This design was run with modified .lib files in place of the original ASAP7 PDK's. Gate delays, capacitances and power were changed (see the excerpt below), so these are not the results of the original ASAP7. The PDK's .lef, .gds and wire RC files are unchanged.

==> config.mk <==
export PLATFORM = asap7
export DESIGN_NAME = ma_result_fifo
export DESIGN_NICKNAME = d
export VERILOG_FILES = /design/src/rtl/ma_result_fifo.sv
export SDC_FILE = /design/constraint.sdc
export NUM_CORES = 1
export LEC_CHECK = 0
export ABC_AREA = 1
export BUFFER_PORTS_ARGS = -buffer_cell BUFx3_ASAP7_75t_R
export CORE_ASPECT_RATIO = 0.7
export CORE_MARGIN = 3
export CORE_UTILIZATION = 54
export CORNER = TC
export DETAILED_ROUTE_END_ITERATION = 12
export PLACE_DENSITY = 0.76
export RECOVER_POWER = 50
export SYNTH_ARGS = -nofsm -noshare
export SYNTH_HDL_FRONTEND = slang
export SYNTH_SLANG_ARGS = --single-unit
export TC_NLDM_LIB_FILES = /design/modified/asap7sc7p5t_AO_RVT_TT_nldm_211120.lib /design/modified/asap7sc7p5t_INVBUF_RVT_TT_nldm_220122.lib /design/modified/asap7sc7p5t_OA_RVT_TT_nldm_211120.lib /design/modified/asap7sc7p5t_SIMPLE_RVT_TT_nldm_211120.lib /design/modified/asap7sc7p5t_SEQ_RVT_TT_nldm_220123.lib
==> constraint.sdc <==
# times in ps, capacitances in fF
create_clock -name clk -period 400 [get_ports clk]
set_clock_uncertainty 15 [all_clocks]
set_input_delay 40 -clock clk [delete_from_list [all_inputs] [get_ports clk]]
set_output_delay 40 -clock clk [all_outputs]
set_load 5 [all_outputs]
==> src/rtl/ma_result_fifo.sv <==
// Result FIFO behind the moving-average filter: first-word-fall-through
// storage with drop-on-full accounting and a valid/ready consumer port.
module ma_result_fifo #(
    parameter int DATA_WIDTH = 16,
    parameter int DEPTH_LOG2 = 3
) (
    input  logic                  clk,
    input  logic                  rst_n,
    input  logic                  enable,
    input  logic [DATA_WIDTH-1:0] in_data,
    input  logic                  in_pulse,
    input  logic                  flush,
    input  logic                  clear_overflow,
    output logic [DATA_WIDTH-1:0] m_data,
    output logic                  m_valid,
    input  logic                  m_ready,
    output logic [DEPTH_LOG2:0]   level,
    output logic                  overflow,
    output logic [7:0]            drop_count
);

    localparam int DEPTH = 1 << DEPTH_LOG2;
    localparam logic [DEPTH_LOG2:0]   FULL_LVL = (DEPTH_LOG2+1)'(DEPTH);
    localparam logic [DEPTH_LOG2:0]   LVL_ONE  = (DEPTH_LOG2+1)'(1);
    localparam logic [DEPTH_LOG2-1:0] PTR_ONE  = DEPTH_LOG2'(1);

    logic [DATA_WIDTH-1:0] mem [DEPTH];
    logic [DEPTH_LOG2-1:0] wr_ptr;
    logic [DEPTH_LOG2-1:0] rd_ptr;
    logic                  wr;
    logic                  rd;
    logic                  full;
    logic                  accept;
    logic                  drop;

    assign m_valid = (level != '0);
    assign m_data  = mem[rd_ptr];

    // Handshake qualifiers; a flush swallows the concurrent sample silently.
    always_comb begin
        wr     = enable & in_pulse;
        rd     = m_valid & m_ready;
        full   = (level == FULL_LVL);
        accept = wr & (!full | rd) & !flush;
        drop   = wr & full & !rd & !flush;
    end

    // Sample storage, zeroed on reset so the head reads 0 while empty.
    always_ff @(posedge clk or negedge rst_n) begin
        if (!rst_n) begin
            for (int i = 0; i < DEPTH; i++) mem[i] <= '0;
        end else if (accept) begin
            mem[wr_ptr] <= in_data;
        end
    end

    // Pointers and occupancy; simultaneous write and pop leave level as is.
    always_ff @(posedge clk or negedge rst_n) begin
        if (!rst_n) begin
            wr_ptr <= '0;
            rd_ptr <= '0;
            level  <= '0;
        end else if (flush) begin
            wr_ptr <= '0;
            rd_ptr <= '0;
            level  <= '0;
        end else begin
            if (accept) wr_ptr <= wr_ptr + PTR_ONE;
            if (rd)     rd_ptr <= rd_ptr + PTR_ONE;
            if (accept && !rd)      level <= level + LVL_ONE;
            else if (!accept && rd) level <= level - LVL_ONE;
        end
    end

    // Drop accounting; a drop in the same cycle as a clear wins.
    always_ff @(posedge clk or negedge rst_n) begin
        if (!rst_n) begin
            overflow   <= 1'b0;
            drop_count <= '0;
        end else if (drop) begin
            overflow <= 1'b1;
            if (clear_overflow)           drop_count <= 8'd1;
            else if (drop_count != 8'hFF) drop_count <= drop_count + 8'd1;
        end else if (clear_overflow) begin
            overflow   <= 1'b0;
            drop_count <= '0;
        end
    end

endmodule

==> asap7_excerpts/config.mk <==
# Excerpt of asap7/config.mk
# The design's config.mk overrides what is set with ?=.
export DONT_USE_CELLS          = *x1p*_ASAP7* *xp*_ASAP7*
export DONT_USE_CELLS          += SDF* ICG*
export PLACE_DENSITY ?= 0.60
export MIN_ROUTING_LAYER       ?= M2
export MIN_CLK_ROUTING_LAYER   ?= M4
export MAX_ROUTING_LAYER       ?= M7
==> asap7_excerpts/tech.lef <==
# Excerpt of asap7/lef/asap7_tech_1x_201209.lef
LAYER M1
  TYPE ROUTING ;
  DIRECTION VERTICAL ;
  PITCH 0.036 ;
  WIDTH 0.018 ;
END M1
LAYER M2
  TYPE ROUTING ;
  DIRECTION HORIZONTAL ;
  WIDTH 0.018 ;
  PITCH 0.045 0.036 ;
END M2
LAYER M3
  TYPE ROUTING ;
  DIRECTION VERTICAL ;
  PITCH 0.036 ;
  WIDTH 0.018 ;
END M3
LAYER M4
  TYPE ROUTING ;
  DIRECTION HORIZONTAL ;
  PITCH 0.048 ;
  WIDTH 0.024 ;
END M4
LAYER M5
  TYPE ROUTING ;
  DIRECTION VERTICAL ;
  PITCH 0.048 ;
  WIDTH 0.024 ;
END M5
LAYER M6
  TYPE ROUTING ;
  DIRECTION HORIZONTAL ;
  PITCH 0.064 ;
  WIDTH 0.032 ;
END M6
LAYER M7
  TYPE ROUTING ;
  DIRECTION VERTICAL ;
  PITCH 0.064 ;
  WIDTH 0.032 ;
  TYPE ROUTING ;
  DIRECTION VERTICAL ;
END M7
# Excerpt of asap7/lef/asap7sc7p5t_28_R_1x_220121a.lef
SITE asap7sc7p5t
  CLASS CORE ;
  SIZE 0.054 BY 0.270 ;
END asap7sc7p5t
==> asap7_excerpts/setRC.tcl <==
# Excerpt of asap7/setRC.tcl
# kohm/um and fF/um, for estimates until the routed wires are extracted.
set_layer_rc -layer M2 -resistance 4.62311E-02 -capacitance 1.84542E-01
set_layer_rc -layer M3 -resistance 3.63251E-02 -capacitance 1.53955E-01
set_layer_rc -layer M4 -resistance 2.03083E-02 -capacitance 1.89434E-01
set_layer_rc -layer M5 -resistance 1.93005E-02 -capacitance 1.71593E-01
set_layer_rc -layer M6 -resistance 1.18619E-02 -capacitance 1.76146E-01
set_layer_rc -layer M7 -resistance 1.25311E-02 -capacitance 1.47030E-01
set_wire_rc -signal -resistance 3.23151E-02 -capacitance 1.73323E-01
set_wire_rc -clock -resistance 5.13971E-02 -capacitance 1.44549E-01
==> asap7_excerpts/modified/cells.lib <==
/* modified .lib (not the original values) */
/* Excerpt of the modified library that the flow read. It holds, for a selection of cell families,
   the type with the most total area after synthesis (run 1). It also covers part of the worst setup
   path after synthesis (run 1). Delay tables are given for some arcs of that path, cut to the rows
   and columns near its slews and loads. Of an arc's conditions, only those that set its delay on
   the path are kept. Further tables are examples, with their first few index points only. All files
   have the units and conditions of the first. Everything else is left out. */
/* /design/modified/asap7sc7p5t_AO_RVT_TT_nldm_211120.lib (modified) */
library (asap7sc7p5t_AO_RVT_TT_nldm_211120) {
  delay_model : table_lookup;
  capacitive_load_unit (1,ff);
  leakage_power_unit : "1pW";
  time_unit : "1ps";
  voltage_unit : "1V";
  nom_voltage : 0.7;
  lu_table_template (delay_template_7x7_x1) {
    variable_1 : input_net_transition;
    variable_2 : total_output_net_capacitance;
  }
  cell (AO21x1_ASAP7_75t_R) {
    area : 0.08748;
    leakage_power () {
      value : 92.2131;
    }
    pin (Y) {
      direction : output;
      function : "(A1 * A2) + (B)";
      timing () {
        related_pin : "A1";
        timing_sense : positive_unate;
        timing_type : combinational;
        cell_rise (delay_template_7x7_x1) {
          index_1 ("5, 10, 20");
          index_2 ("0.72, 1.44");
          values ( \
            "23.5599, 28.1841", \
            "25.1254, 29.7473", \
            "28.001, 32.6278" \
          );
        }
      }
    }
    pin (A1) {
      direction : input;
      capacitance : 0.67279;
    }
    pin (A2) {
      direction : input;
      capacitance : 0.689724;
    }
    pin (B) {
      direction : input;
      capacitance : 0.690592;
    }
  }
}
/* /design/modified/asap7sc7p5t_INVBUF_RVT_TT_nldm_220122.lib (modified) */
library (asap7sc7p5t_INVBUF_RVT_TT_nldm_211120) {
  lu_table_template (delay_template_7x7_x1) {
    variable_1 : input_net_transition;
    variable_2 : total_output_net_capacitance;
  }
  cell (BUFx12f_ASAP7_75t_R) {
    area : 0.26244;
    leakage_power () {
      value : 556.611;
    }
    pin (Y) {
      direction : output;
      function : "A";
      timing () {
        related_pin : "A";
        timing_sense : positive_unate;
        timing_type : combinational;
        cell_rise (delay_template_7x7_x1) {
          index_1 ("5, 10");
          index_2 ("5.76, 11.52");
          values ( \
            "13.6676, 15.9977", \
            "15.2649, 17.5923" \
          );
        }
      }
    }
    pin (A) {
      direction : input;
      capacitance : 2.06173;
    }
  }
  cell (INVx1_ASAP7_75t_R) {
    area : 0.04374;
    leakage_power () {
      value : 40.4155;
    }
    pin (Y) {
      direction : output;
      function : "!A";
    }
    pin (A) {
      direction : input;
      capacitance : 0.483544;
    }
  }
  cell (INVx3_ASAP7_75t_R) {
    area : 0.0729;
    pin (Y) {
      direction : output;
      function : "!A";
      timing () {
        related_pin : "A";
        timing_sense : negative_unate;
        timing_type : combinational;
        cell_fall (delay_template_7x7_x1) {
          index_1 ("5, 10, 20");
          index_2 ("1.44, 2.88, 5.76");
          values ( \
            "4.32135, 5.68062, 8.4004", \
            "5.53033, 7.17724, 9.8759", \
            "7.21202, 9.44951, 12.8745" \
          );
        }
      }
    }
    pin (A) {
      direction : input;
      capacitance : 1.37815;
    }
  }
}
/* /design/modified/asap7sc7p5t_OA_RVT_TT_nldm_211120.lib (modified) */
library (asap7sc7p5t_OA_RVT_TT_nldm_211120) {
  lu_table_template (delay_template_7x7_x1) {
    variable_1 : input_net_transition;
    variable_2 : total_output_net_capacitance;
  }
  power_lut_template (power_template_7x7_x1) {
    variable_1 : input_transition_time;
    variable_2 : total_output_net_capacitance;
  }
  cell (OAI21x1_ASAP7_75t_R) {
    area : 0.11664;
    leakage_power () {
      value : 142.887;
    }
    pin (Y) {
      direction : output;
      function : "(!A1 * !A2) + (!B)";
      internal_power () {
        related_pin : "B";
        when : "(!A1 * A2)";
        rise_power (power_template_7x7_x1) {
          index_1 ("5, 10, 20");
          index_2 ("0.72, 1.44, 2.88");
          values ( \
            "0.326415, 0.329921, 0.335555", \
            "0.316908, 0.323257, 0.325565", \
            "0.312776, 0.314631, 0.321951" \
          );
        }
      }
    }
    pin (A1) {
      direction : input;
      capacitance : 1.1569;
    }
    pin (A2) {
      direction : input;
      capacitance : 0.990597;
    }
    pin (B) {
      direction : input;
      capacitance : 1.30072;
    }
  }
  cell (OAI22x1_ASAP7_75t_R) {
    area : 0.1458;
    pin (Y) {
      direction : output;
      function : "(!A1 * !A2) + (!B1 * !B2)";
      timing () {
        related_pin : "A2";
        timing_sense : negative_unate;
        timing_type : combinational;
        when : "(!A1 * B1 * !B2)";
        cell_rise (delay_template_7x7_x1) {
          index_1 ("5, 10, 20");
          index_2 ("0.72, 1.44");
          values ( \
            "12.067, 15.6179", \
            "13.7717, 17.3426", \
            "17.3271, 21.0471" \
          );
        }
      }
    }
    pin (A1) {
      direction : input;
      capacitance : 1.11308;
    }
    pin (A2) {
      direction : input;
      capacitance : 1.25653;
    }
    pin (B1) {
      direction : input;
      capacitance : 1.0179;
    }
    pin (B2) {
      direction : input;
      capacitance : 1.16666;
    }
  }
}
/* /design/modified/asap7sc7p5t_SIMPLE_RVT_TT_nldm_211120.lib (modified) */
library (asap7sc7p5t_SIMPLE_RVT_TT_nldm_211120) {
  lu_table_template (delay_template_7x7_x1) {
    variable_1 : input_net_transition;
    variable_2 : total_output_net_capacitance;
  }
  power_lut_template (power_template_7x7_x1) {
    variable_1 : input_transition_time;
    variable_2 : total_output_net_capacitance;
  }
  cell (AND2x2_ASAP7_75t_R) {
    area : 0.08748;
    leakage_power () {
      value : 116.833;
    }
    pin (Y) {
      direction : output;
      function : "(A * B)";
    }
    pin (A) {
      direction : input;
      capacitance : 0.502659;
    }
    pin (B) {
      direction : input;
      capacitance : 0.547375;
    }
  }
  cell (AND3x4_ASAP7_75t_R) {
    area : 0.20412;
    pin (Y) {
      direction : output;
      function : "(A * B * C)";
      timing () {
        related_pin : "B";
        timing_sense : positive_unate;
        timing_type : combinational;
        cell_rise (delay_template_7x7_x1) {
          index_1 ("20, 40, 80, 160");
          index_2 ("2.88, 5.76, 11.52");
          values ( \
            "26.4134, 29.9945, 35.9597", \
            "30.166, 33.7605, 39.8109", \
            "35.8874, 39.5897, 45.7142", \
            "43.4314, 47.3136, 53.5656" \
          );
        }
      }
    }
    pin (A) {
      direction : input;
      capacitance : 1.03471;
    }
    pin (B) {
      direction : input;
      capacitance : 0.990957;
    }
    pin (C) {
      direction : input;
      capacitance : 1.02418;
    }
  }
  cell (FAx1_ASAP7_75t_R) {
    area : 0.20412;
    leakage_power () {
      value : 129.435;
    }
    pin (CON) {
      direction : output;
      function : "(!A * !B) + (!A * !CI) + (!B * !CI)";
      timing () {
        related_pin : "CI";
        timing_sense : negative_unate;
        timing_type : combinational;
        when : "(!A * B)";
        cell_rise (delay_template_7x7_x1) {
          index_1 ("10, 20, 40");
          index_2 ("0.72, 1.44");
          values ( \
            "20.6745, 26.6539", \
            "23.783, 29.8523", \
            "30.3672, 36.6514" \
          );
        }
      }
    }
    pin (SN) {
      direction : output;
      function : "(A * B * !CI) + (A * !B * CI) + (!A * B * CI) + (!A * !B * !CI)";
    }
    pin (A) {
      direction : input;
      capacitance : 1.46157;
    }
    pin (B) {
      direction : input;
      capacitance : 1.59737;
    }
    pin (CI) {
      direction : input;
      capacitance : 1.19557;
    }
  }
  cell (NAND2x1_ASAP7_75t_R) {
    area : 0.08748;
    leakage_power () {
      value : 78.4625;
    }
    pin (Y) {
      direction : output;
      function : "(!A) + (!B)";
      timing () {
        related_pin : "A";
        timing_sense : negative_unate;
        timing_type : combinational;
        cell_rise (delay_template_7x7_x1) {
          index_1 ("5, 10");
          index_2 ("0.72, 1.44, 2.88");
          values ( \
            "13.594, 17.4771, 25.0509", \
            "15.8412, 19.8517, 27.4002" \
          );
        }
      }
    }
    pin (A) {
      direction : input;
      capacitance : 1.17832;
    }
    pin (B) {
      direction : input;
      capacitance : 1.17849;
    }
  }
  cell (NOR2x1_ASAP7_75t_R) {
    area : 0.08748;
    leakage_power () {
      value : 69.7534;
    }
    pin (Y) {
      direction : output;
      function : "(!A * !B)";
      internal_power () {
        related_pin : "B";
        rise_power (power_template_7x7_x1) {
          index_1 ("5, 10, 20");
          index_2 ("0.72, 1.44");
          values ( \
            "0.175622, 0.179064", \
            "0.170054, 0.175351", \
            "0.166231, 0.169053" \
          );
        }
      }
    }
    pin (A) {
      direction : input;
      capacitance : 0.921251;
    }
    pin (B) {
      direction : input;
      capacitance : 0.935806;
    }
  }
  cell (NOR2x2_ASAP7_75t_R) {
    area : 0.1458;
    pin (Y) {
      direction : output;
      function : "(!A * !B)";
      timing () {
        related_pin : "B";
        timing_sense : negative_unate;
        timing_type : combinational;
        cell_fall (delay_template_7x7_x1) {
          index_1 ("80, 160");
          index_2 ("1.44, 2.88, 5.76, 11.52");
          values ( \
            "17.5063, 22.4841, 30.3441, 42.0431", \
            "23.3857, 30.1445, 40.8448, 56.9282" \
          );
        }
      }
    }
    pin (A) {
      direction : input;
      capacitance : 1.77633;
    }
    pin (B) {
      direction : input;
      capacitance : 1.88676;
    }
  }
  cell (OR3x1_ASAP7_75t_R) {
    area : 0.08748;
    leakage_power () {
      value : 113.604;
    }
    pin (Y) {
      direction : output;
      function : "(A) + (B) + (C)";
      timing () {
        related_pin : "A";
        timing_sense : positive_unate;
        timing_type : combinational;
        cell_rise (delay_template_7x7_x1) {
          index_1 ("5, 10, 20");
          index_2 ("0.72, 1.44, 2.88");
          values ( \
            "20.4892, 25.2021, 34.1583", \
            "23.0698, 27.7737, 36.7441", \
            "27.4973, 32.2126, 41.1928" \
          );
        }
      }
    }
    pin (A) {
      direction : input;
      capacitance : 0.496868;
    }
    pin (B) {
      direction : input;
      capacitance : 0.464572;
    }
    pin (C) {
      direction : input;
      capacitance : 0.464812;
    }
  }
  cell (TIEHIx1_ASAP7_75t_R) {
    area : 0.04374;
    leakage_power () {
      value : 0.832991;
    }
    pin (H) {
      direction : output;
      function : "1";
    }
  }
  cell (XOR2x2_ASAP7_75t_R) {
    area : 0.16038;
    leakage_power () {
      value : 160.328;
    }
    pin (Y) {
      direction : output;
      function : "(A * !B) + (!A * B)";
      timing () {
        related_pin : "B";
        timing_sense : positive_unate;
        timing_type : combinational;
        when : "!A";
        cell_fall (delay_template_7x7_x1) {
          index_1 ("10, 20");
          index_2 ("1.44, 2.88");
          values ( \
            "25.7154, 29.0788", \
            "28.1797, 31.5459" \
          );
        }
      }
    }
    pin (A) {
      direction : input;
      capacitance : 0.79192;
    }
    pin (B) {
      direction : input;
      capacitance : 0.835947;
    }
  }
}
/* /design/modified/asap7sc7p5t_SEQ_RVT_TT_nldm_220123.lib (modified) */
library (asap7sc7p5t_SEQ_RVT_TT_nldm_220123) {
  lu_table_template (delay_template_7x7) {
    variable_1 : input_net_transition;
    variable_2 : total_output_net_capacitance;
  }
  power_lut_template (passive_power_template_7x1) {
    variable_1 : input_transition_time;
  }
  cell (DFFASRHQNx1_ASAP7_75t_R) {
    area : 0.37908;
    leakage_power () {
      value : 173.133;
    }
    pin (QN) {
      direction : output;
      function : "IQN";
      timing () {
        related_pin : "CLK";
        timing_sense : non_unate;
        timing_type : rising_edge;
        cell_rise (delay_template_7x7) {
          index_1 ("5, 10");
          index_2 ("1.44, 2.88, 5.76");
          values ( \
            "77.3675, 89.0522, 108.379", \
            "79.728, 91.4206, 110.749" \
          );
        }
      }
    }
    pin (CLK) {
      direction : input;
      capacitance : 0.523076;
      internal_power () {
        when : "(!D * !RESETN * !SETN * !QN)";
        rise_power (passive_power_template_7x1) {
          index_1 ("5, 10, 20");
          values ( \
            "0.19759, 0.19544, 0.191829" \
          );
        }
      }
    }
    pin (D) {
      direction : input;
      capacitance : 0.634697;
    }
    pin (RESETN) {
      direction : input;
      capacitance : 0.835963;
    }
    pin (SETN) {
      direction : input;
      capacitance : 1.21978;
    }
    ff (IQN,IQNN) {
      clear : "!SETN";
      clocked_on : "CLK";
      next_state : "!D";
      preset : "!RESETN";
    }
  }
}
Results with the modified .lib:
# [Word-level counts from Yosys, hierarchy flattened]
# Cells that the tools add are included.
[op_classes] n_addsub=5 order_cmp=3 eq_ne=2 muxes=19 bitwise_logic=10 n_reduce_logical=14
[ops] cell="128-bit bitwise mux" n=1
[ops] cell="16-bit binary-select mux with 3-bit select" n=1
[ops] cell="16-bit demux with 3-bit select" n=1
[ops] cell="16-bit 2-to-1 mux" n=3
[ops] cell="8-bit 2-to-1 mux" n=4
[ops] cell="3-bit 2-to-1 mux" n=4
[ops] cell="4-bit 2-to-1 mux" n=3
[ops] cell="8-bit by 1-bit adder with 8-bit output (second input constant)" n=1
[ops] cell="4-bit greater-or-equal comparator (second input constant)" n=2
[ops] cell="8-bit != test (second input constant)" n=1
[ops] cell="3-bit inverter with 4-bit output" n=2
[ops] cell="2-bit nonzero test" n=4
[ops] cell="1-bit AND" n=7
[ops] cell="3-bit by 1-bit adder with 3-bit output (second input constant)" n=2
[ops] cell="4-bit by 1-bit adder with 4-bit output (second input constant)" n=1
[ops] cell="4-bit equality test (second input constant)" n=1
[ops] cell="1-bit logical NOT" n=4
[ops] cell="4-bit by 1-bit less-than comparator with 1-bit output (second input constant)" n=1
[ops] cell="4-bit nonzero test" n=1
[ops] cell="4-bit by 1-bit subtractor with 4-bit output (second input constant)" n=1
[ops] cell="1-bit logical AND" n=3
[ops] cell="3-bit nonzero test" n=1
[ops] cell="1-bit 2-to-1 mux" n=2
[ops] cell="2-bit AND reduction" n=1
[ops] cell="1-bit bitwise OR" n=1
[totals] ff_bits=147 inputBits=23 out_inout_bits=30

# [Depth between registers and ports, before layout]
# Gate-level depths: netlist (run 1).
[logic_depth] word_depth=10 mapped_depth=12 ltp_nobuf=9

# [Least setup slack after synthesis (run 1)]
# No wires, ideal clock.
[synth_path] kind="flip-flop to flip-flop" from="register level[1]" to="register level[2]" setup_ps=33.9 t_arrival_ps=315.6 required_time_ps=351.1 setup_slack_ps=35.5 path_stages_with_launch=9 synth_period_minus_slack_ps=364.5 cell_sequence="DFFASRHQNx1 AND3x4 INVx3 OAI21x1 NOR2x2 FAx1 XNOR2x2 XOR2x2 OAI22x1"
[synth_between] elab_chain_len=8 elab_cells_between_ends=17
[synth_lines] item="from (decl)" line_no="17" text="output logic [DEPTH_LOG2:0] level,"
[synth_lines] item="from (signal assigned)" line_no="70" text="if (accept && !rd) level <= level + LVL_ONE;"
[synth_lines] item="from (signal assigned)" line_no="71" text="else if (!accept && rd) level <= level - LVL_ONE;"
[synth_lines] item="4-bit equality test or 4-bit nonzero test (tied branches)" line_no="43, 36"
[synth_lines] item="1-bit logical NOT or 1-bit AND (tied branches)" line_no="44, 42"
[synth_lines] item="1-bit bitwise OR" line_no="44" text="accept = wr & (!full | rd) & !flush;"
[synth_lines] item="1-bit AND (2 in series)" line_no="44"
[synth_lines] item="1-bit logical AND or 1-bit logical NOT (tied branches)" line_no="70, 71"
[synth_lines] item="4-bit 2-to-1 mux or 1-bit logical AND (tied branches)" line_no="70, 71"
[synth_lines] item="4-bit 2-to-1 mux or 3-bit nonzero test (tied branches)"
# Several ways; a longest one is shown, not always the timed one. The select of a mux whose other input is x is not followed.
# A chain may end at the register's enable or synchronous reset.

# [Worst setup path in the final report (run 1)]
[layout_path] from="register rd_ptr[0]" to="output m_data[11]"
[layout_between] elab_chain_len=4
[layout_lines] item="from (decl)" line_no="29" text="logic [DEPTH_LOG2-1:0] rd_ptr;"
[layout_lines] item="from (signal assigned)" line_no="69" text="if (rd) rd_ptr <= rd_ptr + PTR_ONE;"
[layout_lines] item="3-bit inverter with 4-bit output (implied by the code)" line_no="37" text="assign m_data = mem[rd_ptr];"
[layout_lines] item="16-bit binary-select mux with 3-bit select" line_no="37"
[layout_lines] item="16-bit 2-to-1 mux (implied by the code) (2 in series)" line_no="37"
[layout_lines] item="to (decl)" line_no="14" text="output logic [DATA_WIDTH-1:0] m_data,"
# No other way between the ends. The select of a mux whose other input is x is not followed.

# [The excerpt's cells in the synthesized netlist (run 1)]
[synth_cell_usage] cell="DFFASRHQNx1" n=147 area_um2=55.725
[synth_cell_usage] cell="OAI21x1" n=166 area_um2=19.362
[synth_cell_usage] cell="NOR2x1" n=149 area_um2=13.035
[synth_cell_usage] cell="AO21x1" n=98 area_um2=8.573
[synth_cell_usage] cell="INVx1" n=134 area_um2=5.861
[synth_cell_usage] cell="BUFx12f" n=9 area_um2=2.362
[synth_cell_usage] cell="NOR2x2" n=15 area_um2=2.187
[synth_cell_usage] cell="AND2x2" n=18 area_um2=1.575
[synth_cell_usage] cell="XOR2x2" n=4 area_um2=0.642
[synth_cell_usage] cell="OAI22x1" n=3 area_um2=0.437
[synth_cell_usage] cell="AND3x4" n=2 area_um2=0.408
[synth_cell_usage] cell="FAx1" n=1 area_um2=0.204
[synth_cell_usage] cell="NAND2x1" n=2 area_um2=0.175
[synth_cell_usage] cell="INVx3" n=2 area_um2=0.146
[synth_cell_usage] cell="OR3x1" n=1 area_um2=0.087
[synth_cell_usage] cell="TIEHIx1" n=1 area_um2=0.044
[synth_cell_usage] cell="types not in the excerpt (15)" n=168 area_um2=14.988
[synth_cell_usage] cell="all cells" n=920 area_um2=125.811

# [Cell delays on the worst setup path before layout (run 1)]
# No wires, ideal clock.
[synth_launch] kind="flip-flop to flip-flop" launch_clock_arrival_ps=0.0
[synth_path_arcs] cell="DFFASRHQNx1" arc="CLK to QN" edge_in_out="rise to rise" input_slew_ps=0.0 fanout=5 output_load_fF=4.53 cell_delay_ps=97.7 out_arrival_ps=97.7
[synth_path_arcs] cell="AND3x4" arc="B to Y" edge_in_out="rise to rise" input_slew_ps=72.6 fanout=2 output_load_fF=1.95 cell_delay_ps=33.6 out_arrival_ps=131.4
[synth_path_arcs] cell="INVx3" arc="A to Y" edge_in_out="rise to fall" input_slew_ps=11.6 fanout=2 output_load_fF=2.29 cell_delay_ps=6.8 out_arrival_ps=138.2
[synth_path_arcs] cell="OAI21x1" arc="A2 to Y" edge_in_out="fall to rise" input_slew_ps=7.1 fanout=5 output_load_fF=8.05 cell_delay_ps=46.5 out_arrival_ps=184.7
[synth_path_arcs] cell="NOR2x2" arc="B to Y" edge_in_out="rise to fall" input_slew_ps=89.2 fanout=3 output_load_fF=3.76 cell_delay_ps=25.9 out_arrival_ps=210.6
[synth_path_arcs] cell="FAx1" arc="CI to CON" edge_in_out="fall to rise" input_slew_ps=28.1 fanout=1 output_load_fF=0.81 cell_delay_ps=27.2 out_arrival_ps=237.8
[synth_path_arcs] cell="XNOR2x2" arc="B to Y" edge_in_out="rise to fall" input_slew_ps=48.9 fanout=1 output_load_fF=0.83 cell_delay_ps=38.9 out_arrival_ps=276.7
[synth_path_arcs] cell="XOR2x2" arc="B to Y" edge_in_out="fall to fall" input_slew_ps=10.1 fanout=1 output_load_fF=1.25 cell_delay_ps=25.3 out_arrival_ps=302.0
[synth_path_arcs] cell="OAI22x1" arc="A2 to Y" edge_in_out="fall to rise" input_slew_ps=10.7 fanout=1 output_load_fF=0.63 cell_delay_ps=13.6 out_arrival_ps=315.6
[synth_path_end] t_arrival_ps=315.6 required_time_ps=351.1 setup_slack_ps=35.5

Results with the modified .lib:
==> run_results.csv, run 1 <==
group,metric,value,unit
run_status,outcome,"complete, but fails checks",
run_status,violations,"negative setup slack",
worst_hold_path,whs_path_depth,4,
power_and_ir_drop,pwr_density_cell,10590,nW/um^2
sta,hold_viol,0,
synth,mappedNetlistArea,125.8,um^2
synth,synth_seq_cells,147,
cells_and_area,mostFrequentLayoutCells,"166 x OAI21x1, 149 x NOR2x1, 147 x DFFASRHQNx1, 147 x TIEHIx1, 131 x INVx1",
route,first_iter_violations,204,
cts,htreeDepth,4,
setup_path,ff2ff_path_depth,9,
synth,synth_compound_area_share,26.04,%
placement,port_buffers,52,
setup_path,crit_chain,"BUFx6f -> INVx8 -> BUFx12f -> AO21x1 -> AOI21x1 -> OAI21x1 -> OAI21x1 -> BUFx3",
placement,dpl.cell_count,1188,
synth,synth_xor_xnor_area_share,0.6374,%
cts,cts.sinks,147,
placement,place_hpwl,1886,um
cells_and_area,ff_latch_area,55.72,um^2
power_and_ir_drop,ir_worst_vdd,3.875,mV
floorplan,rows,46,
cells_and_area,antenna_cells,0,
cts,cts_root_buffer,"BUFx4",
route,wl_per_cell,2.317,um
cells_and_area,syn_to_final_growth,18.97,%
setup_path,path_class,"flip-flop to output port",
setup_path,cpLargestDelayFamily,"compound AO/OA/AOI/OAI gates",
setup_path,timing.rr.end,"mem[67]",
synth,ys_seq_area_share,44.29,%
floorplan,dieArea,455.0,um^2
placement,dp_slack,42.94,ps
setup_path,cp_common_cell,"OAI21x1",
placement,finalWeightedCongestion,0.5494,
sta,slew_headroom,10.13,%
cells_and_area,final_util,66.22,%
route,drt_wl_total,2945,um
global_route,grt_usage,7.757,%
sta,setup_slack,-3.528,ps
cts,cts_buffers,17,
sta,fmax,2.478,GHz
setup_path,cpPeakStageDelay,79,ps
synth,synth_simple_gate_area_share,15.74,%
synth,synthAdderAreaFrac,0.1622,%
setup_path,worstPathMaxFanout,6,
setup_path,crit_arrival,349,ps
sta,tightest_slew,287.6,ps
cts,clk_path_buf_depth,2,
power_and_ir_drop,total_leakage_power,96.11,nW
worst_hold_path,min_from,"in_data[2]",
route,vias,8942,
cells_and_area,drive_gt1_share,23.49,%
cts,cts_tree,"done",
setup_path,regToRegSetupSlack,33,ps
worst_hold_path,worstHoldEndpoint,"mem[82]",
floorplan,fp.dieH,18.77,um
route,postRouteAntennaNets,0,
sta,fin_crit_sh,100.9,%
setup_path,critPathRequiredTime,345,ps
flow_run,max-cap-violations,0,
cells_and_area,nets,1190,
cells_and_area,multiInputGateArea,53.57,um^2
synth,yosysUniqueCellTypes,31,
global_route,grt_max_degree,62,
setup_path,critical_path_buf_inv_count,4,
setup_path,start_kind,"flip-flop",
synth,syn-mean-instance-area,0.1368,um^2
global_route,grt_pass1_wl,4444,um
cells_and_area,final_common_cell,"OAI21x1",
worst_hold_path,hp-class,"input port to flip-flop",
synth,synth_comb_area_leader,"compound AO/OA/AOI/OAI gates",
setup_path,cp.depth,8,
sta,fin_crit,403.5,ps
floorplan,core_area,226.0,um^2
global_route,grt.overflow.total,0,
floorplan,ios,53,
setup_path,r2r-start,"level[0]",
route,dr.pass1.iters,4,
synth,synthCells,920,
cells_and_area,instances_no_fill,1271,
cts,clk_latency,75,ps
setup_path,crit_slowest_cell,"DFFASRHQNx1",
floorplan,die_x,24.24,um
global_route,grt_pass1_vias,8011,
sta,rsz0062_at_grt,"yes",
route,vias_per_cell,7.035,
floorplan,initial_utilization,55.66,%
synth,ys_warn_count,1,
sta,setup_viol,4,
setup_path,end_kind,"output port",
sta,slew_viol_final,0,
route,drcViolationCount,0,
cts,clk_pin_slew,16,ps
cells_and_area,nFillCells,1122,
sta,fin_hold_ws,4.270,ps
## registers in the layout (all words and copies together), names as in the netlist
register	count
wr_ptr	3
drop_count	8
overflow	1
rd_ptr	3
mem	128
level	4
## stage by stage
stage | cell area (um^2) | TNS, ps | power (mW)
global placement | 136.3 | 0 | 0.9338
detailed placement | 136.3 | 0 | 0.9374
finish | 149.7 | -6.532 | 1.585
CTS | 148.2 | -0.7497 | 1.551
floorplan | 132.2 | 0 | 0.7959
global route | 149.7 | -155.1 | 1.628
## synthesized netlist by cell type
| cell | n | area share (%) |
|---|---|---|
| OAI21x1 | 166 | 15 |
| NOR2x1 | 149 | 10 |
| DFFASRHQNx1 | 147 | 44 |
| INVx1 | 134 | 4.7 |
| AO21x1 | 98 | 6.8 |
| INVx2 | 57 | 2.6 |
| AOI21x1 | 35 | 3.2 |
| BUFx2 | 26 | 1.5 |
| AND2x2 | 18 | 1.3 |
| AND3x1 | 17 | 1.2 |
| NOR2x2 | 15 | 1.7 |
| BUFx6f | 10 | 1.2 |
| BUFx12f | 9 | 1.9 |
| INVx5 | 4 | 0.32 |
| NOR3x1 | 4 | 0.51 |
| XOR2x2 | 4 | 0.51 |
| BUFx3 | 3 | 0.21 |
| INVx8 | 3 | 0.35 |
| OA21x2 | 3 | 0.24 |
| OAI22x1 | 3 | 0.35 |
| AND3x4 | 2 | 0.32 |
| BUFx5 | 2 | 0.19 |
| INVx3 | 2 | 0.12 |
| NAND2x1 | 2 | 0.14 |
| AND3x2 | 1 | 0.081 |
| AND4x1 | 1 | 0.081 |
| FAx1 | 1 | 0.16 |
| INVx4 | 1 | 0.070 |
| OR3x1 | 1 | 0.070 |
| TIEHIx1 | 1 | 0.035 |
| XNOR2x2 | 1 | 0.13 |
## cell families after synthesis
kind of cell | after synthesis
other | 1
AOI/OAI and AO/OA | 305
xor gates and xnor gates | 5
buffers and inverters | 251
adders and majority gates | 1
and+or+nand+nor | 210
DFF | 147
## per-layer routing
| layer | share of wire, % | wire length, um | up-vias | global-route usage (%) |
|---|---|---|---|---|
| M2 | 36 | 1050 | 4948 | 18.55 |
| M5 | 3.3 | 98 | 0 | 1.979 |
| M7 | 0 | 0 | - | 0 |
| M1 | - | - | 3197 | - |
| M6 | 0 | 0 | 0 | 0 |
| M4 | 14 | 419 | 92 | 2.207 |
| M3 | 47 | 1376 | 705 | 14.98 |
## what timing repair did
item                       in CTS  in global routing
pin swaps                       3                 13
resized for setup              26                 22
cloned                          1                  5
setup endpoints to repair      16                 16
setup buffers                   2                  2
hold endpoints to repair      147                  2
hold buffers                   40                  1
## worst max-delay path by stage
| stage | start | end | slack [ps] |
|---|---|---|---|
| after floorplan | level[1] | level[2] | 35 |
| after global placement | rd_ptr[0] | m_data[11] | 49 |
| after detailed placement | level[0] | mem[68] | 43 |
| after CTS | rd_ptr[0] | m_data[3] | -0.7 |
| after global routing | rd_ptr[0] | m_data[11] | -15 |
| final | rd_ptr[0] | m_data[11] | -4 |
## where the power goes
| part | leakage (nW) | internal (mW) | switching [mW] |
|---|---|---|---|
| Clock | 6.56 | 0.381 | 0.204 |
| Combinational | 72.5 | 0.308 | 0.336 |
| Sequential | 17.0 | 0.321 | 0.0352 |
## worst min-delay path, stage by stage
cell and delay, ps:
BUFx2 13, BUFx3 14, INVx1 29, OAI21x1 17
## final cells by class
cell class                      instances  area share [%]
Multi-Input combinational cell        521           35.79
Inverter                              201           6.955
Clock buffer                           21           3.419
Clock inverter                         11           1.890
Tie cell                              147           4.296
Sequential cell                       147           37.23
Tap cell                               92           1.792
Timing Repair Buffer                  131           8.630
No activity file was read; power rests on OpenSTA's default activity.
==> run 2, diff against run 1 <==
--- a/config.mk
+++ b/config.mk
@@ -9,10 +9,10 @@
 export BUFFER_PORTS_ARGS = -buffer_cell BUFx3_ASAP7_75t_R
 export CORE_ASPECT_RATIO = 0.7
 export CORE_MARGIN = 3
-export CORE_UTILIZATION = 54
+export CORE_UTILIZATION = 40
 export CORNER = TC
 export DETAILED_ROUTE_END_ITERATION = 12
-export PLACE_DENSITY = 0.76
+export PLACE_DENSITY = 0.6
 export RECOVER_POWER = 50
 export SYNTH_ARGS = -nofsm -noshare
 export SYNTH_HDL_FRONTEND = slang
Results with the modified .lib:
==> run 2 against run 1 <==
The run still ends with negative setup slack unresolved. Core utilization decreased by 18 points. Sequential power about the same. First-iteration DRC count decreased by 11%. Flip-flop and latch count stayed put. Cell area fell by 0.93%. Non-clock buffer count up 2. Fmax grew 0.33%. Combinational power down 3.3%. Wire length shrank 0.95%. Clock power shrank 2%. Critical path depth down 1.
==> run_results.csv, run 2 (synthesized netlist as in run 1, its figures left out) <==
group,metric,value,unit
run_status,outcome,"complete, but fails checks",
run_status,violations,"negative setup slack",
sta,setup_viol,1,
cts,cts_tree,"done",
power_and_ir_drop,pwr_density_cell,10480,nW/um^2
cts,cts_buffers,17,
global_route,grtUsagem2,15.40,%
cts,clk_path_buf_depth,2,
sta,fin_crit_sh,100.5,%
setup_path,cp_common_cell,"OAI21x1",
worst_hold_path,min_from,"in_data[1]",
setup_path,start_kind,"flip-flop",
worst_hold_path,whs_path_depth,4,
power_and_ir_drop,total_leakage_power,96.02,nW
setup_path,end_kind,"output port",
floorplan,fp.dieH,20.84,um
cells_and_area,drive_gt1_share,23.62,%
cts,cts.sinks,147,
setup_path,ff2ff_path_depth,9,
global_route,grt_max_degree,64,
cells_and_area,largest-register,"mem",
floorplan,core_area,308.6,um^2
route,wl_per_cell,2.263,um
power_and_ir_drop,comb_power_share,40.1,%
power_and_ir_drop,power_switching,0.5502,mW
power_and_ir_drop,internal_power,1.004,mW
sta,rsz0062_at_grt,"yes",
cells_and_area,reg_top3,"mem: 128 flops, drop_count: 8 flops, level: 4 flops",
cts,cts_root_buffer,"BUFx4",
cts,clk_latency,75,ps
setup_path,critPathRequiredTime,345,ps
sta,fmax,2.486,GHz
global_route,grt.overflow.total,0,
floorplan,rows,54,
cells_and_area,multiInputGateArea,53.57,um^2
setup_path,timing.rr.end,"mem[121]",
global_route,grt_pass1_vias,7490,
setup_path,cpPeakStageDelay,80,ps
setup_path,regToRegSetupSlack,49,ps
placement,finalWeightedCongestion,0.5484,
cells_and_area,largest_register_ffs,128,
setup_path,crit_chain,"BUFx6f -> INVx3 -> BUFx12f -> AOI21x1 -> OAI21x1 -> OAI21x1 -> BUFx3",
cells_and_area,instances_no_fill,1289,
power_and_ir_drop,p_clk_share,37.0,%
global_route,busiest_layer,"M2",
route,drcViolationCount,0,
global_route,grt_usage,6.281,%
sta,setup_slack,-2.183,ps
floorplan,ios,53,
floorplan,die_x,27.20,um
sta,slew_viol_final,0,
route,first_iter_violations,182,
cells_and_area,ff_latch_area,55.72,um^2
sta,slew_headroom,6.781,%
setup_path,r2r-start,"level[2]",
worst_hold_path,worstHoldEndpoint,"mem[81]",
cells_and_area,nets,1192,
global_route,use_m4,2.077,%
power_and_ir_drop,p_seq_share,22.9,%
setup_path,crit_slowest_cell,"DFFASRHQNx1",
sta,fin_crit,402.2,ps
placement,port_buffers,52,
cells_and_area,antenna_cells,0,
placement,place_hpwl,1905,um
cts,clk_pin_slew,15,ps
route,postRouteAntennaNets,0,
power_and_ir_drop,swShare,35.40,%
cells_and_area,mostFrequentLayoutCells,"166 x OAI21x1, 149 x NOR2x1, 147 x DFFASRHQNx1, 147 x TIEHIx1, 131 x INVx1",
setup_path,path_class,"flip-flop to output port",
route,drt_wl_total,2917,um
setup_path,crit_arrival,347,ps
cells_and_area,syn_to_final_growth,17.87,%
worst_hold_path,hp-class,"input port to flip-flop",
floorplan,dieArea,566.7,um^2
cells_and_area,nFillCells,1652,
cts,htreeDepth,4,
placement,dpl.cell_count,1206,
flow_run,max-cap-violations,0,
route,vias,8628,
setup_path,worstPathMaxFanout,29,
global_route,grt_pass1_wl,4413,um
route,vias_per_cell,6.694,
sta,tightest_slew,298.3,ps
power_and_ir_drop,ir_worst_vdd,4.065,mV
setup_path,critical_path_buf_inv_count,4,
route,dr.pass1.iters,4,
setup_path,cpLargestDelayFamily,"buffers and inverters",
power_and_ir_drop,total_power,1.554,mW
floorplan,initial_utilization,40.76,%
sta,hold_viol,0,
global_route,m3_usage,11.69,%
cells_and_area,final_common_cell,"OAI21x1",
-- run 2: changes by cell type in the layout (fill, tap and decap cells not counted) --
cell          previous run  this run
BUFx3                   59        66
CKINVDCx5p33             7         0
INVx6                    1         3
BUFx16f                  0         1
BUFx2                   49        50
BUFx24                   4         3
BUFx4f                   2         3
BUFx6f                  12        11
CKINVDCx8                1         0
INVx4                    1         2
INVx8                    4         3
-- run 2: how the worst max path moves through the flow --
stage | startpoint | end | slack (ps) | depth (start not counted)
2_1_floorplan | level[1] | level[2] | 35 | 8
3_3_place_gp | level[1] | level[2] | 51 | 8
3_5_place_dp | level[0] | level[2] | 47 | 8
4_1_cts | rd_ptr[0] | m_data[12] | 2 | 8
5_1_grt | rd_ptr[1] | m_data[0] | -10 | 7
6_report | rd_ptr[1] | m_data[9] | -2 | 7
-- run 2: worst register-to-register path: stages, from the launching register on --
cell and delay (ps):
DFFASRHQNx1 86, AND3x4 34, INVx3 8, OAI21x1 37, NOR2x2 23, AND3x1 51
INVx5 31, NOR2x1 18, INVx1 10, OAI21x1 10
-- run 2: what timing repair did --
item | in CTS | in global routing
setup buffers | 3 | 0
gates cloned | 2 | 4
pin swaps | 2 | 19
hold buffers | 41 | 1
gates resized for setup | 17 | 22
endpoints found under the hold margin | 141 | 5
setup endpoints to repair | 16 | 16
-- run 2: cell type report --
| class | count | area share [%] |
|---|---|---|
| tie | 147 | 4.336 |
| timing repair buffer | 133 | 8.760 |
| sequential | 147 | 37.58 |
| clock inverter | 5 | 0.3343 |
| clock buffer | 27 | 3.766 |
| multi-input combinational | 521 | 36.12 |
| tap | 108 | 2.124 |
| inverter | 201 | 6.981 |
-- run 2: power groups by stage --
stage / Sequential (mW) / Clock, mW / Combinational [mW]
after floorplan: 0.362 / 0 / 0.434
after global placement: 0.363 / 0 / 0.573
after detailed placement: 0.363 / 0 / 0.574
after CTS: 0.356 / 0.578 / 0.605
after global routing: 0.359 / 0.593 / 0.653
final: 0.356 / 0.575 / 0.623
-- run 2: through the flow --
stage | hold slack, ps | instance area [um^2] | setup TNS [ps] | utilization, % | setup WS, ps
floorplan | -3.993 | 132.2 | 0 | - | 35.49
global placement | 32.64 | 136.9 | 0 | 44.37 | 51.36
detailed placement | 31.57 | 136.9 | 0 | 44.37 | 47.27
CTS | 1.229 | 146.9 | 0 | 47.60 | 2.058
global route | 1.292 | 148.3 | -124.4 | 48.05 | -9.777
finish | 4.436 | 148.3 | -2.183 | 48.05 | -2.183
-- run 2: per-layer routing --
| metal | wire length [um] | share of wire, % |
|---|---|---|
| M2 | 1214 | 42 |
| M3 | 1374 | 47 |
| M4 | 237 | 8.1 |
| M5 | 86 | 2.9 |
| M6 | 4 | 0.14 |
| M7 | 0 | 0 |
==> run 3, diff against run 2 <==
--- a/config.mk
+++ b/config.mk
@@ -6,14 +6,15 @@
 export NUM_CORES = 1
 export LEC_CHECK = 0
 export ABC_AREA = 1
-export BUFFER_PORTS_ARGS = -buffer_cell BUFx3_ASAP7_75t_R
 export CORE_ASPECT_RATIO = 0.7
 export CORE_MARGIN = 3
 export CORE_UTILIZATION = 40
 export CORNER = TC
 export DETAILED_ROUTE_END_ITERATION = 12
-export PLACE_DENSITY = 0.6
+export DONT_BUFFER_PORTS = 1
+export PLACE_DENSITY = 0.59
 export RECOVER_POWER = 50
+export SETUP_SLACK_MARGIN = 40.0
 export SYNTH_ARGS = -nofsm -noshare
 export SYNTH_HDL_FRONTEND = slang
 export SYNTH_SLANG_ARGS = --single-unit
Results with the modified .lib:
==> run 3 against run 2 <==
The flow finishes with violations (negative hold slack, max-capacitance violations, max-slew violations). Cell area fell by 0.58%. Register-to-register slack improved by 4 ps. Critical path depth fell by 1. Core utilization fell by 0.28 points. First-iteration DRC count fell by 18%. Sequential power barely moved. Flip-flop and latch count did not move. Critical endpoint is now m_data[6]. Largest power group is now clock.
==> run_results.csv, run 3 (synthesized netlist as in run 1, its figures left out) <==
group,metric,value,unit
setup_path,crit_arrival,340,ps
floorplan,rows,54,
setup_path,crit_chain,"BUFx6f -> BUFx12f -> AO21x1 -> AO21x1 -> AND2x2 -> OAI21x1",
cells_and_area,final_common_cell,"OAI21x1",
sta,fin_hold_ws,-0.05974,ps
sta,fin_crit,395.0,ps
power_and_ir_drop,internal_power,1.024,mW
floorplan,fp.dieH,20.84,um
cells_and_area,largest-register,"mem",
cells_and_area,drive_gt1_share,21.84,%
power_and_ir_drop,total_leakage_power,95.25,nW
cts,clk_latency,73,ps
global_route,grt_max_degree,148,
route,dr.pass1.iters,4,
placement,finalWeightedCongestion,0.5504,
power_and_ir_drop,total_power,1.574,mW
sta,slew_viol_final,148,
setup_path,regToRegSetupSlack,53,ps
setup_path,start_kind,"flip-flop",
power_and_ir_drop,swShare,34.93,%
route,first_iter_violations,149,
global_route,grt_usage,6.153,%
cells_and_area,syn_to_final_growth,17.19,%
setup_path,ff2ff_path_depth,8,
cts,clk_pin_slew,16,ps
sta,final.setup.tns,0,ps
cts,cts_tree,"done",
run_status,violations,"negative hold slack, max-capacitance violations, max-slew violations",
setup_path,cpPeakStageDelay,81,ps
sta,rsz0062_at_grt,"yes",
power_and_ir_drop,p_seq_share,22.8,%
floorplan,die_x,27.20,um
setup_path,worstSetupEndpoint,"m_data[6]",
placement,place_hpwl,1851,um
cells_and_area,antenna_cells,0,
setup_path,worstPathMaxFanout,13,
placement,dp_slack,38.40,ps
power_and_ir_drop,p_clk_share,39.9,%
setup_path,r2r-start,"level[2]",
cts,htreeDepth,4,
sta,setup_viol,0,
setup_path,cpLargestDelayFamily,"compound AO/OA/AOI/OAI gates",
route,vias_per_cell,6.689,
setup_path,critical_path.startpoint,"rd_ptr[1]",
power_and_ir_drop,comb_power_share,37.3,%
sta,setup_slack,5.039,ps
floorplan,dieArea,566.7,um^2
power_and_ir_drop,ir_worst_vdd,4.221,mV
cts,cts_root_buffer,"BUFx4",
cts,cts_buffers,17,
cells_and_area,nets,1168,
global_route,grt_pass1_vias,7343,
setup_path,path_class,"flip-flop to output port",
cells_and_area,largest_register_ffs,128,
flow_run,max-cap-violations,1,
global_route,grt.overflow.total,0,
sta,fmax,2.532,GHz
cts,clk_path_buf_depth,2,
setup_path,end_kind,"output port",
route,wl_per_cell,2.318,um
floorplan,initial_utilization,40.76,%
setup_path,critical_path_buf_inv_count,2,
power_and_ir_drop,power_switching,0.5499,mW
cells_and_area,mostFrequentLayoutCells,"166 x OAI21x1, 149 x NOR2x1, 147 x DFFASRHQNx1, 147 x TIEHIx1, 131 x INVx1",
global_route,grt_pass1_wl,4339,um
worst_hold_path,hp-class,"input port to flip-flop",
route,postRouteAntennaNets,0,
sta,slew_headroom,-120.5,%
sta,hold_viol,1,
setup_path,cp.depth,6,
setup_path,cp_common_cell,"AO21x1",
power_and_ir_drop,pwr_density_cell,10680,nW/um^2
route,vias,8441,
run_status,outcome,"complete, but fails checks",
route,m2_length,1141,um
sta,fin_crit_sh,98.74,%
setup_path,critPathRequiredTime,345,ps
setup_path,timing.rr.end,"level[2]",
route,drt_wl_total,2925,um
cts,cts.sinks,147,
placement,port_buffers,0,
floorplan,ios,53,
route,wl_m3,1401,um
cells_and_area,reg_top3,"mem: 128 flops, drop_count: 8 flops, level: 4 flops",
route,drcViolationCount,0,
floorplan,core_area,308.6,um^2
setup_path,crit_slowest_cell,"DFFASRHQNx1",
route,wl_m4,298,um
sta,tightest_slew,705.5,ps
[run 3: cell types whose count changed in the layout (fill, tap and decap cells not counted)]
cell          change
BUFx16f           -1
BUFx3            -49
BUFx24            +3
BUFx2            +15
AND3x2            -1
AND3x4            +1
INVx6             -3
INVx3             -1
INVx8             +1
BUFx6f            +6
CKINVDCx5p33      +2
[run 3: what timing repair did]
action / in CTS / in global routing
gates cloned: 3 / 4
hold buffers: 65 / 1
setup endpoints to repair: 17 / 57
pin swaps: 6 / 13
setup buffers: 3 / 2
endpoints found under the hold margin: 294 / 1
[run 3: layout make-up]
cell class / instances / area [um^2]
clock inverters: 4 / 0.7873
flip-flops and latches: 147 / 55.72
fillers: 1581 / 161.2
tie cells: 147 / 6.430
well taps: 108 / 3.149
clock buffers: 25 / 6.226
repair buffers: 109 / 11.02
multi-input cells: 521 / 53.67
inverters: 201 / 10.42
[run 3: worst min-delay path by stage]
stage          cells after the start             to       start
6_report                           5        mem[96]  in_data[0]
3_5_place_dp                       0       level[3]       rst_n
5_1_grt                            5        mem[96]  in_data[0]
3_3_place_gp                       0       level[3]       rst_n
2_1_floorplan                      0  drop_count[0]       rst_n
4_1_cts                            5        mem[96]  in_data[0]
[run 3: worst min-delay path: cells and delay by family]
family                 cells  cell delay, ps
buffers and inverters      3              44
and+or+nand+nor            1              15
AOI/OAI and AO/OA          1               8
[run 3: through the flow]
stage          util (%)  instances  cell area (um^2)
6_report          47.77       1262             147.4
5_1_grt           47.77       1262             147.4
4_1_cts           47.36       1255             146.2
3_5_place_dp      42.92       1155             132.5
3_3_place_gp      42.92       1155             132.5
2_1_floorplan         -       1066             132.2
[run 3: routing by layer]
layer  track usage (%)  share of wire [%]  vias up
M1                   -                  -     3150
M2               14.48                 39     4755
M3               12.08                 48      454
M4               1.975                 10       80
M5               1.384                2.8        2
M6                   0                  0        0
M7                   0                  0        -
[run 3: power by group through the flow]
stage	Combinational [mW]	Sequential [mW]	Clock (mW)
CTS	0.570	0.357	0.633
finish	0.586	0.359	0.629
global route	0.613	0.362	0.646
floorplan	0.434	0.362	0
detailed placement	0.502	0.365	0
global placement	0.501	0.364	0
